## config.mk

```make
export PLATFORM = asap7
export DESIGN_NAME = avalon_verin_ram_arbiter
export DESIGN_NICKNAME = d
export VERILOG_FILES = /design/src/rtl/avalon_verin_ram_arbiter.sv
export SDC_FILE = /design/constraint.sdc
export NUM_CORES = 1
export LEC_CHECK = 0
export ABC_AREA = 1
export BUFFER_PORTS_ARGS = -buffer_cell BUFx2_ASAP7_75t_R
export CORE_MARGIN = 0.5
export CORE_UTILIZATION = 25
export CORNER = TC
export DETAILED_ROUTE_END_ITERATION = 6
export HOLD_SLACK_MARGIN = 10.0
export SLEW_MARGIN = 20
export SYNTH_ARGS = -nofsm -noshare
export SYNTH_HDL_FRONTEND = slang
export SYNTH_SLANG_ARGS = --single-unit
```

## constraint.sdc

```tcl
# times in ps, capacitances in fF
create_clock -name clk -period 290 [get_ports clk]
set_clock_uncertainty 5 [all_clocks]
set_input_delay 29 -clock clk [delete_from_list [all_inputs] [get_ports clk]]
set_output_delay 29 -clock clk [all_outputs]
set_load 5 [all_outputs]
```

## src/rtl/avalon_verin_ram_arbiter.sv

```systemverilog
`default_nettype none
// ============================================================================
// Module      : avalon_verin_ram_arbiter
// Description : Two-master round-robin Avalon-MM arbiter in front of the
//               verin single-port on-chip RAM. Fixed 1-cycle read latency,
//               out-of-range and read+write protocol errors flagged per master.
// Revision    : 1.0 - initial release
// ============================================================================
module avalon_verin_ram_arbiter #(
    parameter int ADDR_W = 13,
    parameter int DATA_W = 32,
    parameter int DEPTH  = 5120
) (
    input  logic                clk,
    input  logic                reset,
    // master 0 (Nios data master)
    input  logic [ADDR_W-1:0]   m0_address,
    input  logic [DATA_W/8-1:0] m0_byteenable,
    input  logic                m0_read,
    input  logic                m0_write,
    input  logic [DATA_W-1:0]   m0_writedata,
    output logic                m0_waitrequest,
    output logic [DATA_W-1:0]   m0_readdata,
    output logic                m0_readdatavalid,
    output logic                m0_err,
    // master 1 (verin sample logger)
    input  logic [ADDR_W-1:0]   m1_address,
    input  logic [DATA_W/8-1:0] m1_byteenable,
    input  logic                m1_read,
    input  logic                m1_write,
    input  logic [DATA_W-1:0]   m1_writedata,
    output logic                m1_waitrequest,
    output logic [DATA_W-1:0]   m1_readdata,
    output logic                m1_readdatavalid,
    output logic                m1_err,
    // error flag clear, applies to both masters
    input  logic                err_clear,
    // RAM side
    output logic [ADDR_W-1:0]   ram_address,
    output logic [DATA_W/8-1:0] ram_byteenable,
    output logic                ram_chipselect,
    output logic                ram_write,
    output logic [DATA_W-1:0]   ram_writedata,
    input  logic [DATA_W-1:0]   ram_readdata
);

    localparam logic [ADDR_W:0] c_depth = DEPTH[ADDR_W:0];

    logic                w_req0;
    logic                w_req1;
    logic                w_gnt0;
    logic                w_gnt1;
    logic                w_any_gnt;
    logic                w_rd;
    logic                w_wr;
    logic                w_in_range;
    logic                w_set_err0;
    logic                w_set_err1;
    logic                w_rdv0;
    logic                w_rdv1;
    logic [DATA_W-1:0]   w_resp_data;

    logic                r_last_grant;
    logic                r_tag_valid;
    logic                r_tag_id;
    logic                r_tag_oor;
    logic [DATA_W-1:0]   r_hold0;
    logic [DATA_W-1:0]   r_hold1;
    logic                r_err0;
    logic                r_err1;

    // Round-robin grant; nothing is accepted while reset is asserted
    always_comb begin
        w_req0    = m0_read | m0_write;
        w_req1    = m1_read | m1_write;
        w_gnt0    = ~reset & w_req0 & (~w_req1 | r_last_grant);
        w_gnt1    = ~reset & w_req1 & (~w_req0 | ~r_last_grant);
        w_any_gnt = w_gnt0 | w_gnt1;
    end

    // RAM-side mux: winner's request, master 0 inputs when idle
    always_comb begin
        ram_address    = w_gnt1 ? m1_address    : m0_address;
        ram_byteenable = w_gnt1 ? m1_byteenable : m0_byteenable;
        ram_writedata  = w_gnt1 ? m1_writedata  : m0_writedata;
        w_rd           = w_gnt1 ? m1_read       : m0_read;
        w_wr           = w_gnt1 ? m1_write      : m0_write;
        w_in_range     = {1'b0, ram_address} < c_depth;
        ram_chipselect = w_any_gnt & w_in_range;
        ram_write      = w_any_gnt & w_in_range & w_wr;
        m0_waitrequest = w_req0 & ~w_gnt0;
        m1_waitrequest = w_req1 & ~w_gnt1;
        // out-of-range access or simultaneous read+write is an error
        w_set_err0     = w_gnt0 & (~w_in_range | (m0_read & m0_write));
        w_set_err1     = w_gnt1 & (~w_in_range | (m1_read & m1_write));
    end

    // Arbitration history and read tag (read dropped when write is also set)
    always_ff @(posedge clk) begin
        if (reset) begin
            r_last_grant <= 1'b1;
            r_tag_valid  <= 1'b0;
            r_tag_id     <= 1'b0;
            r_tag_oor    <= 1'b0;
        end else begin
            if (w_any_gnt) begin
                r_last_grant <= w_gnt1;
            end
            r_tag_valid <= w_any_gnt & w_rd & ~w_wr;
            r_tag_id    <= w_gnt1;
            r_tag_oor   <= ~w_in_range;
        end
    end

    // Response steering: live RAM data on the valid pulse, held value otherwise
    always_comb begin
        w_rdv0           = ~reset & r_tag_valid & ~r_tag_id;
        w_rdv1           = ~reset & r_tag_valid &  r_tag_id;
        w_resp_data      = r_tag_oor ? '0 : ram_readdata;
        m0_readdatavalid = w_rdv0;
        m1_readdatavalid = w_rdv1;
        m0_readdata      = w_rdv0 ? w_resp_data : r_hold0;
        m1_readdata      = w_rdv1 ? w_resp_data : r_hold1;
        m0_err           = r_err0;
        m1_err           = r_err1;
    end

    // Capture returned data so each master's readdata holds between pulses
    always_ff @(posedge clk) begin
        if (reset) begin
            r_hold0 <= '0;
            r_hold1 <= '0;
        end else begin
            if (w_rdv0) begin
                r_hold0 <= w_resp_data;
            end
            if (w_rdv1) begin
                r_hold1 <= w_resp_data;
            end
        end
    end

    // Sticky error flags; clear wins over a same-cycle set
    always_ff @(posedge clk) begin
        if (reset) begin
            r_err0 <= 1'b0;
            r_err1 <= 1'b0;
        end else if (err_clear) begin
            r_err0 <= 1'b0;
            r_err1 <= 1'b0;
        end else begin
            if (w_set_err0) begin
                r_err0 <= 1'b1;
            end
            if (w_set_err1) begin
                r_err1 <= 1'b1;
            end
        end
    end

endmodule
`default_nettype wire

```

==> results of run 1 <==
-- metrics by stage --
step	cells	total power, µW	setup slack [ps]
2_1_floorplan	519	484	25.6
3_3_place_gp	863	559	12.4
3_5_place_dp	863	559	9.93
4_1_cts	948	805	-37.6
5_1_grt	978	841	-51.4
6_report	978	817	-38.5
-- state kept, by name, summed over array words and instances (netlist names) --
register and flops:
r_last_grant 1, m1_err 1, m0_err 1, r_tag_oor 1
r_tag_id 1, r_hold0 32, r_hold1 32, r_tag_valid 1
-- how the worst max path moves through the flow --
stage / from / endpoint / slack, ps / cells after the start
floorplan: r_last_grant / ram_write / 26 / 7
global placement: r_last_grant / ram_writedata[31] / 12 / 6
CTS: r_tag_valid / m1_readdata[30] / -38 / 7
finish: r_last_grant / ram_write / -39 / 8
global route: r_tag_valid / m1_readdata[30] / -51 / 7
detailed placement: r_last_grant / ram_address[9] / 10 / 6
-- layout make-up --
cell class / instances / share of cell area (%)
inverter: 86 / 4.08
timing repair buffer: 358 / 35.2
clock buffer: 13 / 1.49
timing repair inverter: 9 / 1.00
tap: 116 / 3.42
multi-input combinational: 323 / 33.9
sequential: 70 / 20.7
clock inverter: 3 / 0.295
-- routing by layer --
metal / GRT usage (%) / routed length (µm)
M2: 16.5 / 696
M5: 2.50 / 64
M3: 15.4 / 891
M7: 0 / 0
M6: 0 / 0
M4: 4.78 / 264
-- worst max-delay path, delay by kind of cell, from the launching register on --
| family | cells | cell delay, ps |
|---|---|---|
| AO/OA/AOI/OAI | 2 | 49 |
| AND/OR/NAND/NOR | 4 | 85 |
| buffers and inverters | 2 | 35 |
| flip-flops | 1 | 60 |
-- report_power, final --
| group | switching [µW] | total, µW | internal (µW) |
|---|---|---|---|
| registers | 2.60 | 299 | 296 |
| clock network | 110 | 205 | 94.8 |
| logic | 160 | 314 | 154 |
-- what timing repair did --
action | CTS | global route
resized for setup | 232 | 71
hold buffers | 13 | 1
setup endpoints to repair | 115 | 118
endpoints found under the hold margin | 8 | 1
pin swaps | 39 | 32
setup buffers | 46 | 26
cloned | 10 | 3
-- kinds of logic (layout without fill, tap and decap cells) --
group / count (synthesis) / after routing / synth area share (%)
DFF: 70 / 70 / 32.9
AOI/OAI and AO/OA: 125 / 125 / 19.5
and+or+nand+nor: 198 / 198 / 34.2
buffers and inverters: 126 / 469 / 13.4
-- cell usage after synthesis, drive strengths merged (2+ instances only) --
cell and count:
OA21 3, AOI21 4, BUF 40, OAI21 6
AND3 110, OR3 2, NAND3 3, AND2 67
AO21 112, NAND2 5, NOR2 10, INV 86
DFFHQN 70
==> metrics.yaml, run 1 <==
utilization_pct: 40.2
synth-seq-cells: 70
fp-row-count: 58
vias: 5840
clock_latency_ps: 63
synthDistinctLibCells: 24
drtIter0Drc: 62
area_growth_pct: 59.2
reg2regPathDepth: 9
cts_tree: "built"
antenna_cells: 0
cp_data_arrival_time_ps: 295
cap_violations: 0
violations: "negative setup slack"
dieArea_um2: 281
slowest_stage: "DFFHQNx1"
placed_area_um2: 81.2
dr.pass1.iters: 4
drive_gt1_share_pct: 61.5
final.setup.tns_ps: -2898
grt_usage_pct: 7.98
coreArea_um2: 246
hp-class: "in2reg"
setup_viol: 115
status: "complete, but fails checks"
start_util_pct: 25.2
io_buffer_count: 257
crit_path_end_kind: "primary output"
avgSynthCellArea_um2: 0.120
die_x_um: 16.8
critPathMaxFanout: 4
yosys_warnings: 1
final_common_cell: "BUFx2"
synth.top_cell.area_share_pct: 32.9
ys_seq_area_share_pct: 32.9
layout.nets: 994
ir_drop_uv: 2590
cts.path.max_buffers: 2
grt_max_degree: 66
fp.dieH_um: 16.8
numCtsBuffers: 9
rsz0062_at_grt: "true"
hp-start: "ram_readdata[10]"
whs_ps: 14.0
cpPeakStageDelay_ps: 60
viasPerCell: 5.97
htree_levels: 3
grt_pass1_vias: 5493
leakage_uw: 0.127
layout_common_cells: "BUFx2, BUFx3, AND3x1, INVx1, BUFx6f"
ant_nets: 0
drc: 0
multi_input_area_um2: 33.5
synthesis.area_um2: 62.1
hold_viol: 0
clkSinkCount: 70
seq_area_um2: 20.4
period_share_pct: 113
holdPathStages: 4
cp.required_ps: 256
worst_slew_pin_slew_ps: 243
relSlewSlack_pct: 24.1
min_period_ps: 329
synth_top_area_cell: "DFFHQNx1"
final_cell_area_um2: 98.9
r2r_end: "r_hold1[30]"
holdPathEnd: "r_hold1[10]"
timing.fmax_mhz: 3040
nFillCells: 1193
globalplace.congestion: 0.632
dp_hpwl_um: 1220
wl_um: 1920
reg2reg_setup_slack_ps: 19
timing_worst_setup_path_type: "reg2out"
start_kind: "flop"
slew_violations: 0
yosys_most_used_dff: "DFFHQNx1"
async_reset_ff_share_pct: 0
synth_nets: 656
synthCells: 519
p_per_area_nw_per_um2: 8260
io_pins: 258
synthTopCellsByArea: "DFFHQNx1, AND3x1, AND2x4"
grt_pass1_wl_um: 2810
overflow: 0
worstPathCellList: "INVx2 > OAI21x1 > NAND3x1 > NAND2x1 > AOI21x1 > NOR2x2 > AND2x4 > BUFx6f"
fin_ws_ps: -38.5
clk_root_buffer_cell: "BUFx4"
cts.clk_slew.worst_paths_ps: 25
routedWlPerCell_um: 1.96
reg2reg_from: "r_tag_valid"
Note: power is estimated with default switching activity, not from simulation.
==> run 2: changes to the inputs <==
--- a/config.mk
+++ b/config.mk
@@ -8,9 +8,10 @@
 export ABC_AREA = 1
 export BUFFER_PORTS_ARGS = -buffer_cell BUFx2_ASAP7_75t_R
 export CORE_MARGIN = 0.5
-export CORE_UTILIZATION = 25
+export CORE_UTILIZATION = 31
 export CORNER = TC
 export DETAILED_ROUTE_END_ITERATION = 6
+export GPL_TIMING_DRIVEN = 0
 export HOLD_SLACK_MARGIN = 10.0
 export SLEW_MARGIN = 20
 export SYNTH_ARGS = -nofsm -noshare
==> metrics.yaml, run 2 (same netlist as run 1, synthesis figures left out) <==
status: "complete, but fails checks"  # unchanged
violations: "negative setup slack"  # unchanged
area_growth_pct: 66.3  # was 59.2%
grt_pass1_vias: 5789  # was 5493
holdPathStages: 5  # was 4
final_common_cell: "BUFx2"  # unchanged
final_cell_area_um2: 103  # was 98.9 µm²
holdPathEnd: "r_tag_valid"  # was r_hold1[10]
cp_data_arrival_time_ps: 299  # was 295 ps
grt_usage_pct: 9.72  # was 7.98%
ant_nets: 0  # unchanged
hold_viol: 0  # unchanged
slew_violations: 0  # unchanged
grt_max_degree: 14  # was 66
hp-class: "in2reg"  # unchanged
cts.clk_slew.worst_paths_ps: 25  # about the same
pwr-share-clk_pct: 30.9  # was 25.0%
start_util_pct: 31.4  # was 25.2%
ir_drop_uv: 3220  # was 2590 µV
wl_um: 1850  # was 1920 µm
cp.required_ps: 256  # about the same
whs_ps: 13.5  # was 14.0 ps
total_power_uw: 911  # was 817 µW
drive_gt1_share_pct: 62.7  # was 61.5%
rsz0062_at_grt: "true"  # unchanged
htree_levels: 3  # unchanged
cp_top_family: "buffers and inverters"  # was simple AND/OR/NAND/NOR gates
die_x_um: 15.2  # was 16.8 µm
wl_m4_um: 249  # was 264 µm
relSlewSlack_pct: 79.9  # was 24.1%
p_per_area_nw_per_um2: 8820  # was 8260 nW/µm²
clk_root_buffer_cell: "BUFx4"  # unchanged
overflow: 0  # unchanged
viasPerCell: 5.93  # was 5.97
fp-row-count: 52  # was 58
leakage_uw: 0.136  # was 0.127 µW
fin_ws_ps: -43.0  # was -38.5 ps
timing.fmax_mhz: 3000  # was 3040 MHz
antenna_cells: 0  # unchanged
io_pins: 258  # unchanged
coreArea_um2: 198  # was 246 µm²
hp-start: "m0_write"  # was ram_readdata[10]
setup_viol: 116  # was 115
reg2reg_setup_slack_ps: 15  # was 19 ps
switching_share_pct: 30.5  # was 33.3%
timing_worst_setup_path_type: "reg2out"  # unchanged
dp_hpwl_um: 1360  # was 1220 µm
critPathMaxFanout: 8  # was 4
worst-path-buf-inv: 4  # was 2
cpPeakStageDelay_ps: 61  # was 60 ps
layout.nets: 1031  # was 994
globalplace.congestion: 0.589  # was 0.632
wl_m2_um: 658  # was 696 µm
slowest_stage: "DFFHQNx1"  # unchanged
dieArea_um2: 230  # was 281 µm²
reg2reg_from: "r_tag_valid"  # unchanged
comb_power_share_pct: 36.3  # was 38.4%
fp.dieH_um: 15.2  # was 16.8 µm
cts.path.max_buffers: 2  # unchanged
utilization_pct: 52.2  # was 40.2%
r2r_end: "r_hold1[18]"  # was r_hold1[30]
worstPathCellList: "INVx2 > OAI21x1 > BUFx6f > BUFx12f > AND3x1 > AO21x1 > BUFx3"  # was INVx2 > OAI21x1 > NAND3x1 > NAND2x1 > AOI21x1 > NOR2x2 > AND2x4 > BUFx6f
routedWlPerCell_um: 1.84  # was 1.96 µm
numCtsBuffers: 9  # unchanged
worst_slew_pin_slew_ps: 64.2  # was 243 ps
seqPwrFrac_pct: 32.7  # was 36.5%
period_share_pct: 115  # was 113%
grt_pass1_wl_um: 2810  # about the same
layout_common_cells: "BUFx2, BUFx3, AND3x1, BUFx6f, INVx1"  # was BUFx2, BUFx3, AND3x1, INVx1, BUFx6f
drtIter0Drc: 85  # was 62
vias: 5950  # was 5840
wl_m3_um: 879  # was 891 µm
reg2regPathDepth: 9  # unchanged
dr.pass1.iters: 3  # was 4
reg_top3: "r_hold0: 32 flops, r_hold1: 32 flops"  # unchanged
clock_latency_ps: 63  # about the same
clkSinkCount: 70  # unchanged
start_kind: "flop"  # unchanged
crit_path_end_kind: "primary output"  # unchanged
nFillCells: 1035  # was 1193
placed_area_um2: 83.9  # was 81.2 µm²
drc: 0  # unchanged
p_switching_uw: 278  # was 272 µW
min_period_ps: 333  # was 329 ps
io_buffer_count: 257  # unchanged
cts_tree: "built"  # unchanged
cap_violations: 0  # unchanged
p_int_uw: 634  # was 545 µW
## run 2: worst min-delay path: stages
cell	delay (ps)
BUFx2	17
INVx1	8
OA21x2	22
INVx1	11
NOR2x1	10
## run 2: repair_timing
action                                  CTS  global route
setup buffers                            68            24
hold endpoints to repair                  3             0
pin swaps                                18            23
gates cloned                              7             3
endpoints found under the setup margin  115           117
hold buffers                              8             0
resized for setup                       294            13
## run 2: metal layers
layer | vias up | part of all wire [%] | GRT usage, %
M5 | 0 | 3.3 | 2.40
M1 | 2424 | - | -
M7 | - | 0 | 0
M2 | 2971 | 36 | 19.9
M6 | 0 | 0 | 0
M4 | 98 | 13 | 5.58
M3 | 457 | 48 | 19.5
## run 2: worst max-delay path by stage
stage	end	start	cells after the start	slack (ps)
6_report	ram_writedata[0]	r_last_grant	7	-43
4_1_cts	ram_write	r_last_grant	8	-42
3_3_place_gp	ram_address[7]	r_last_grant	7	-10
3_5_place_dp	ram_writedata[7]	r_last_grant	7	-8
5_1_grt	ram_write	r_last_grant	8	-58
2_1_floorplan	ram_write	r_last_grant	7	26
## run 2: layout make-up
| cell class | count | area, µm² | area share (%) |
|---|---|---|---|
| Timing Repair Buffer | 364 | 34.3 | 33.2 |
| Multi-Input combinational cell | 323 | 33.4 | 32.4 |
| Sequential cell | 70 | 20.4 | 19.8 |
| Buffer | 40 | 5.53 | 5.35 |
| Inverter | 86 | 3.97 | 3.84 |
| Tap cell | 104 | 3.03 | 2.94 |
| Clock buffer | 13 | 2.30 | 2.23 |
| Clock inverter | 3 | 0.306 | 0.296 |
## run 2: power groups by stage
stage          Clock [µW]  Combinational, µW  Sequential, µW
6_report              282                331             298
4_1_cts               285                320             298
3_3_place_gp            0                260             311
3_5_place_dp            0                259             311
5_1_grt               294                343             299
2_1_floorplan           0                174             311
## run 2: stage by stage
stage | TNS, ps | worst slack, ps | std cells
final | -3418 | -43.0 | 1003
after global routing | -4949 | -58.1 | 1003
after CTS | -3495 | -42.0 | 979
after detailed placement | -151 | -7.77 | 880
after global placement | -221 | -9.96 | 880
after floorplan | 0 | 25.6 | 519
==> run 3: changes to the inputs <==
--- a/config.mk
+++ b/config.mk
@@ -8,11 +8,12 @@
 export ABC_AREA = 1
 export BUFFER_PORTS_ARGS = -buffer_cell BUFx2_ASAP7_75t_R
 export CORE_MARGIN = 0.5
-export CORE_UTILIZATION = 31
+export CORE_UTILIZATION = 40
 export CORNER = TC
 export DETAILED_ROUTE_END_ITERATION = 6
 export GPL_TIMING_DRIVEN = 0
 export HOLD_SLACK_MARGIN = 10.0
+export PLACE_DENSITY = 0.72
 export SLEW_MARGIN = 20
 export SYNTH_ARGS = -nofsm -noshare
 export SYNTH_HDL_FRONTEND = slang
==> metrics.yaml, run 3 (same netlist as run 1, synthesis figures left out) <==
cap_violations: 0  # unchanged
setup_viol: 114  # was 116
period_share_pct: 115  # about the same
holdPathStages: 5  # unchanged
reg2reg_setup_slack_ps: 14  # was 15 ps
seqPwrFrac_pct: 37.1  # was 32.7%
dr.pass1.iters: 3  # unchanged
numCtsBuffers: 9  # unchanged
io_buffer_count: 257  # unchanged
drtIter0Drc: 84  # was 85
r2r_end: "r_hold0[21]"  # was r_hold1[18]
start_util_pct: 40.3  # was 31.4%
globalplace.congestion: 0.586  # was 0.589
cts_tree: "built"  # unchanged
violations: "negative setup slack"  # unchanged
final_common_cell: "BUFx2"  # unchanged
start_kind: "flop"  # unchanged
io_pins: 258  # unchanged
grt_pass1_vias: 5981  # was 5789
rsz0062_at_grt: "true"  # unchanged
slowest_stage: "DFFHQNx1"  # unchanged
total_power_uw: 806  # was 911 µW
cp.required_ps: 256  # about the same
grt_usage_pct: 12.1  # was 9.72%
status: "complete, but fails checks"  # unchanged
grt_max_degree: 12  # was 14
fp-row-count: 46  # was 52
hp-class: "in2reg"  # unchanged
layout.nets: 1037  # was 1031
worstPathCellList: "INVx2 > OAI21x1 > BUFx6f > BUFx12f > AND3x1 > AO21x1 > BUFx3"  # unchanged
dieArea_um2: 181  # was 230 µm²
coreArea_um2: 154  # was 198 µm²
relSlewSlack_pct: 79.3  # was 79.9%
grt_pass1_wl_um: 2770  # was 2810 µm
hold_viol: 0  # unchanged
routedWlPerCell_um: 1.88  # was 1.84 µm
cpPeakStageDelay_ps: 60  # was 61 ps
reg2regPathDepth: 9  # unchanged
ant_nets: 0  # unchanged
vias: 6112  # was 5950
slew_violations: 0  # unchanged
crit_path_end_kind: "primary output"  # unchanged
pwr-share-clk_pct: 21.4  # was 30.9%
p_per_area_nw_per_um2: 7820  # was 8820 nW/µm²
antenna_cells: 0  # unchanged
p_int_uw: 542  # was 634 µW
drc: 0  # unchanged
hp-start: "m0_write"  # unchanged
final.setup.tns_ps: -3613  # was -3418 ps
cts.path.max_buffers: 2  # unchanged
htree_levels: 3  # unchanged
timing_worst_setup_path_type: "reg2out"  # unchanged
worst_slew_pin_slew_ps: 66.1  # was 64.2 ps
area_growth_pct: 66.0  # was 66.3%
dp_hpwl_um: 1340  # was 1360 µm
clk_root_buffer_cell: "BUFx4"  # unchanged
fp.dieH_um: 13.5  # was 15.2 µm
ir_drop_uv: 2260  # was 3220 µV
min_period_ps: 333  # about the same
die_x_um: 13.5  # was 15.2 µm
leakage_uw: 0.139  # was 0.136 µW
reg_top3: "r_hold0: 32 flops, r_hold1: 32 flops"  # unchanged
clkSinkCount: 70  # unchanged
holdPathEnd: "r_tag_valid"  # unchanged
reg2reg_from: "r_tag_id"  # was r_tag_valid
timing.fmax_mhz: 3010  # was 3000 MHz
fin_ws_ps: -42.7  # was -43.0 ps
p_switching_uw: 264  # was 278 µW
clock_latency_ps: 62  # was 63 ps
cts.clk_slew.worst_paths_ps: 22  # was 25 ps
overflow: 0  # unchanged
wl_um: 1870  # was 1850 µm
critPathMaxFanout: 7  # was 8
drive_gt1_share_pct: 62.8  # was 62.7%
layout_common_cells: "BUFx2, BUFx3, AND3x1, BUFx6f, INVx1"  # unchanged
viasPerCell: 6.14  # was 5.93
cp_data_arrival_time_ps: 299  # about the same
comb_power_share_pct: 41.5  # was 36.3%
switching_share_pct: 32.8  # was 30.5%
==> run 3: cell count changes in the layout (fill, tap and decap cells not counted) <==
cell / previous run / this run
BUFx4f: 1 / 3
BUFx8: 5 / 1
BUFx4: 9 / 11
BUFx3: 143 / 141
BUFx6f: 87 / 89
INVx1: 78 / 79
INVx5: 0 / 1
BUFx2: 161 / 163
INVx6: 2 / 0
BUFx12f: 7 / 13
BUFx24: 3 / 0
INVx3: 1 / 2
INVx2: 5 / 4
==> run 3: power by group through the flow <==
stage | sequential, µW | combinational, µW | clock (µW)
floorplan | 311 | 174 | 0
global placement | 311 | 257 | 0
detailed placement | 311 | 259 | 0
CTS | 299 | 316 | 174
global route | 299 | 344 | 184
finish | 299 | 335 | 173
==> run 3: worst max-delay path, delay by kind of cell (launching register included) <==
kind / cells / cell delay [ps]
simple gates: 1 / 16
compound gates: 2 / 55
flops: 1 / 60
buf+inv: 4 / 101
==> run 3: stage by stage <==
| stage | instances | instance area, µm² | setup slack [ps] | hold WS (ps) | utilization, % |
|---|---|---|---|---|---|
| finish | 996 | 103 | -42.7 | 11.4 | 66.8 |
| floorplan | 519 | 62.1 | 25.6 | 43.0 | - |
| CTS | 965 | 98.6 | -38.5 | 10.0 | 63.9 |
| global route | 996 | 103 | -52.1 | 10.4 | 66.8 |
| detailed placement | 868 | 83.5 | -7.26 | 48.7 | 54.1 |
| global placement | 868 | 83.5 | -6.40 | 48.7 | 54.1 |
==> run 3: layout make-up <==
cell class / instances / area (µm²)
fill: 693 / 51.1
inverter: 86 / 3.95
timing repair buffer: 371 / 35.5
clock buffer: 12 / 1.18
sequential: 70 / 20.4
multi-input combinational: 323 / 33.4
tap: 92 / 2.68
buffer: 39 / 5.64
clock inverter: 3 / 0.248
==> run 3: repair_timing <==
action | in CTS | in global routing
setup buffers | 66 | 29
gates cloned | 7 | 6
endpoints found under the hold margin | 4 | 0
hold buffers | 9 | 0
resized for setup | 275 | 48
endpoints found under the setup margin | 115 | 116
pin swaps | 17 | 23
==> run 3: metal layers <==
metal	vias to the layer above	routed length, µm	track usage, %
M3	481	964	26.3
M4	121	221	4.62
M1	2435	-	-
M7	-	0	0
M5	2	74	3.68
M2	3073	611	23.6
M6	0	1	0
==> run 3: worst max-delay path by stage <==
stage	depth (start not counted)	from	slack (ps)	endpoint
after floorplan	7	r_last_grant	26	ram_write
after global placement	7	r_last_grant	-6	ram_writedata[19]
after detailed placement	7	r_last_grant	-7	ram_writedata[20]
after CTS	8	r_last_grant	-39	ram_write
after global routing	7	r_tag_id	-52	m0_readdata[29]
final	7	r_last_grant	-43	ram_writedata[7]
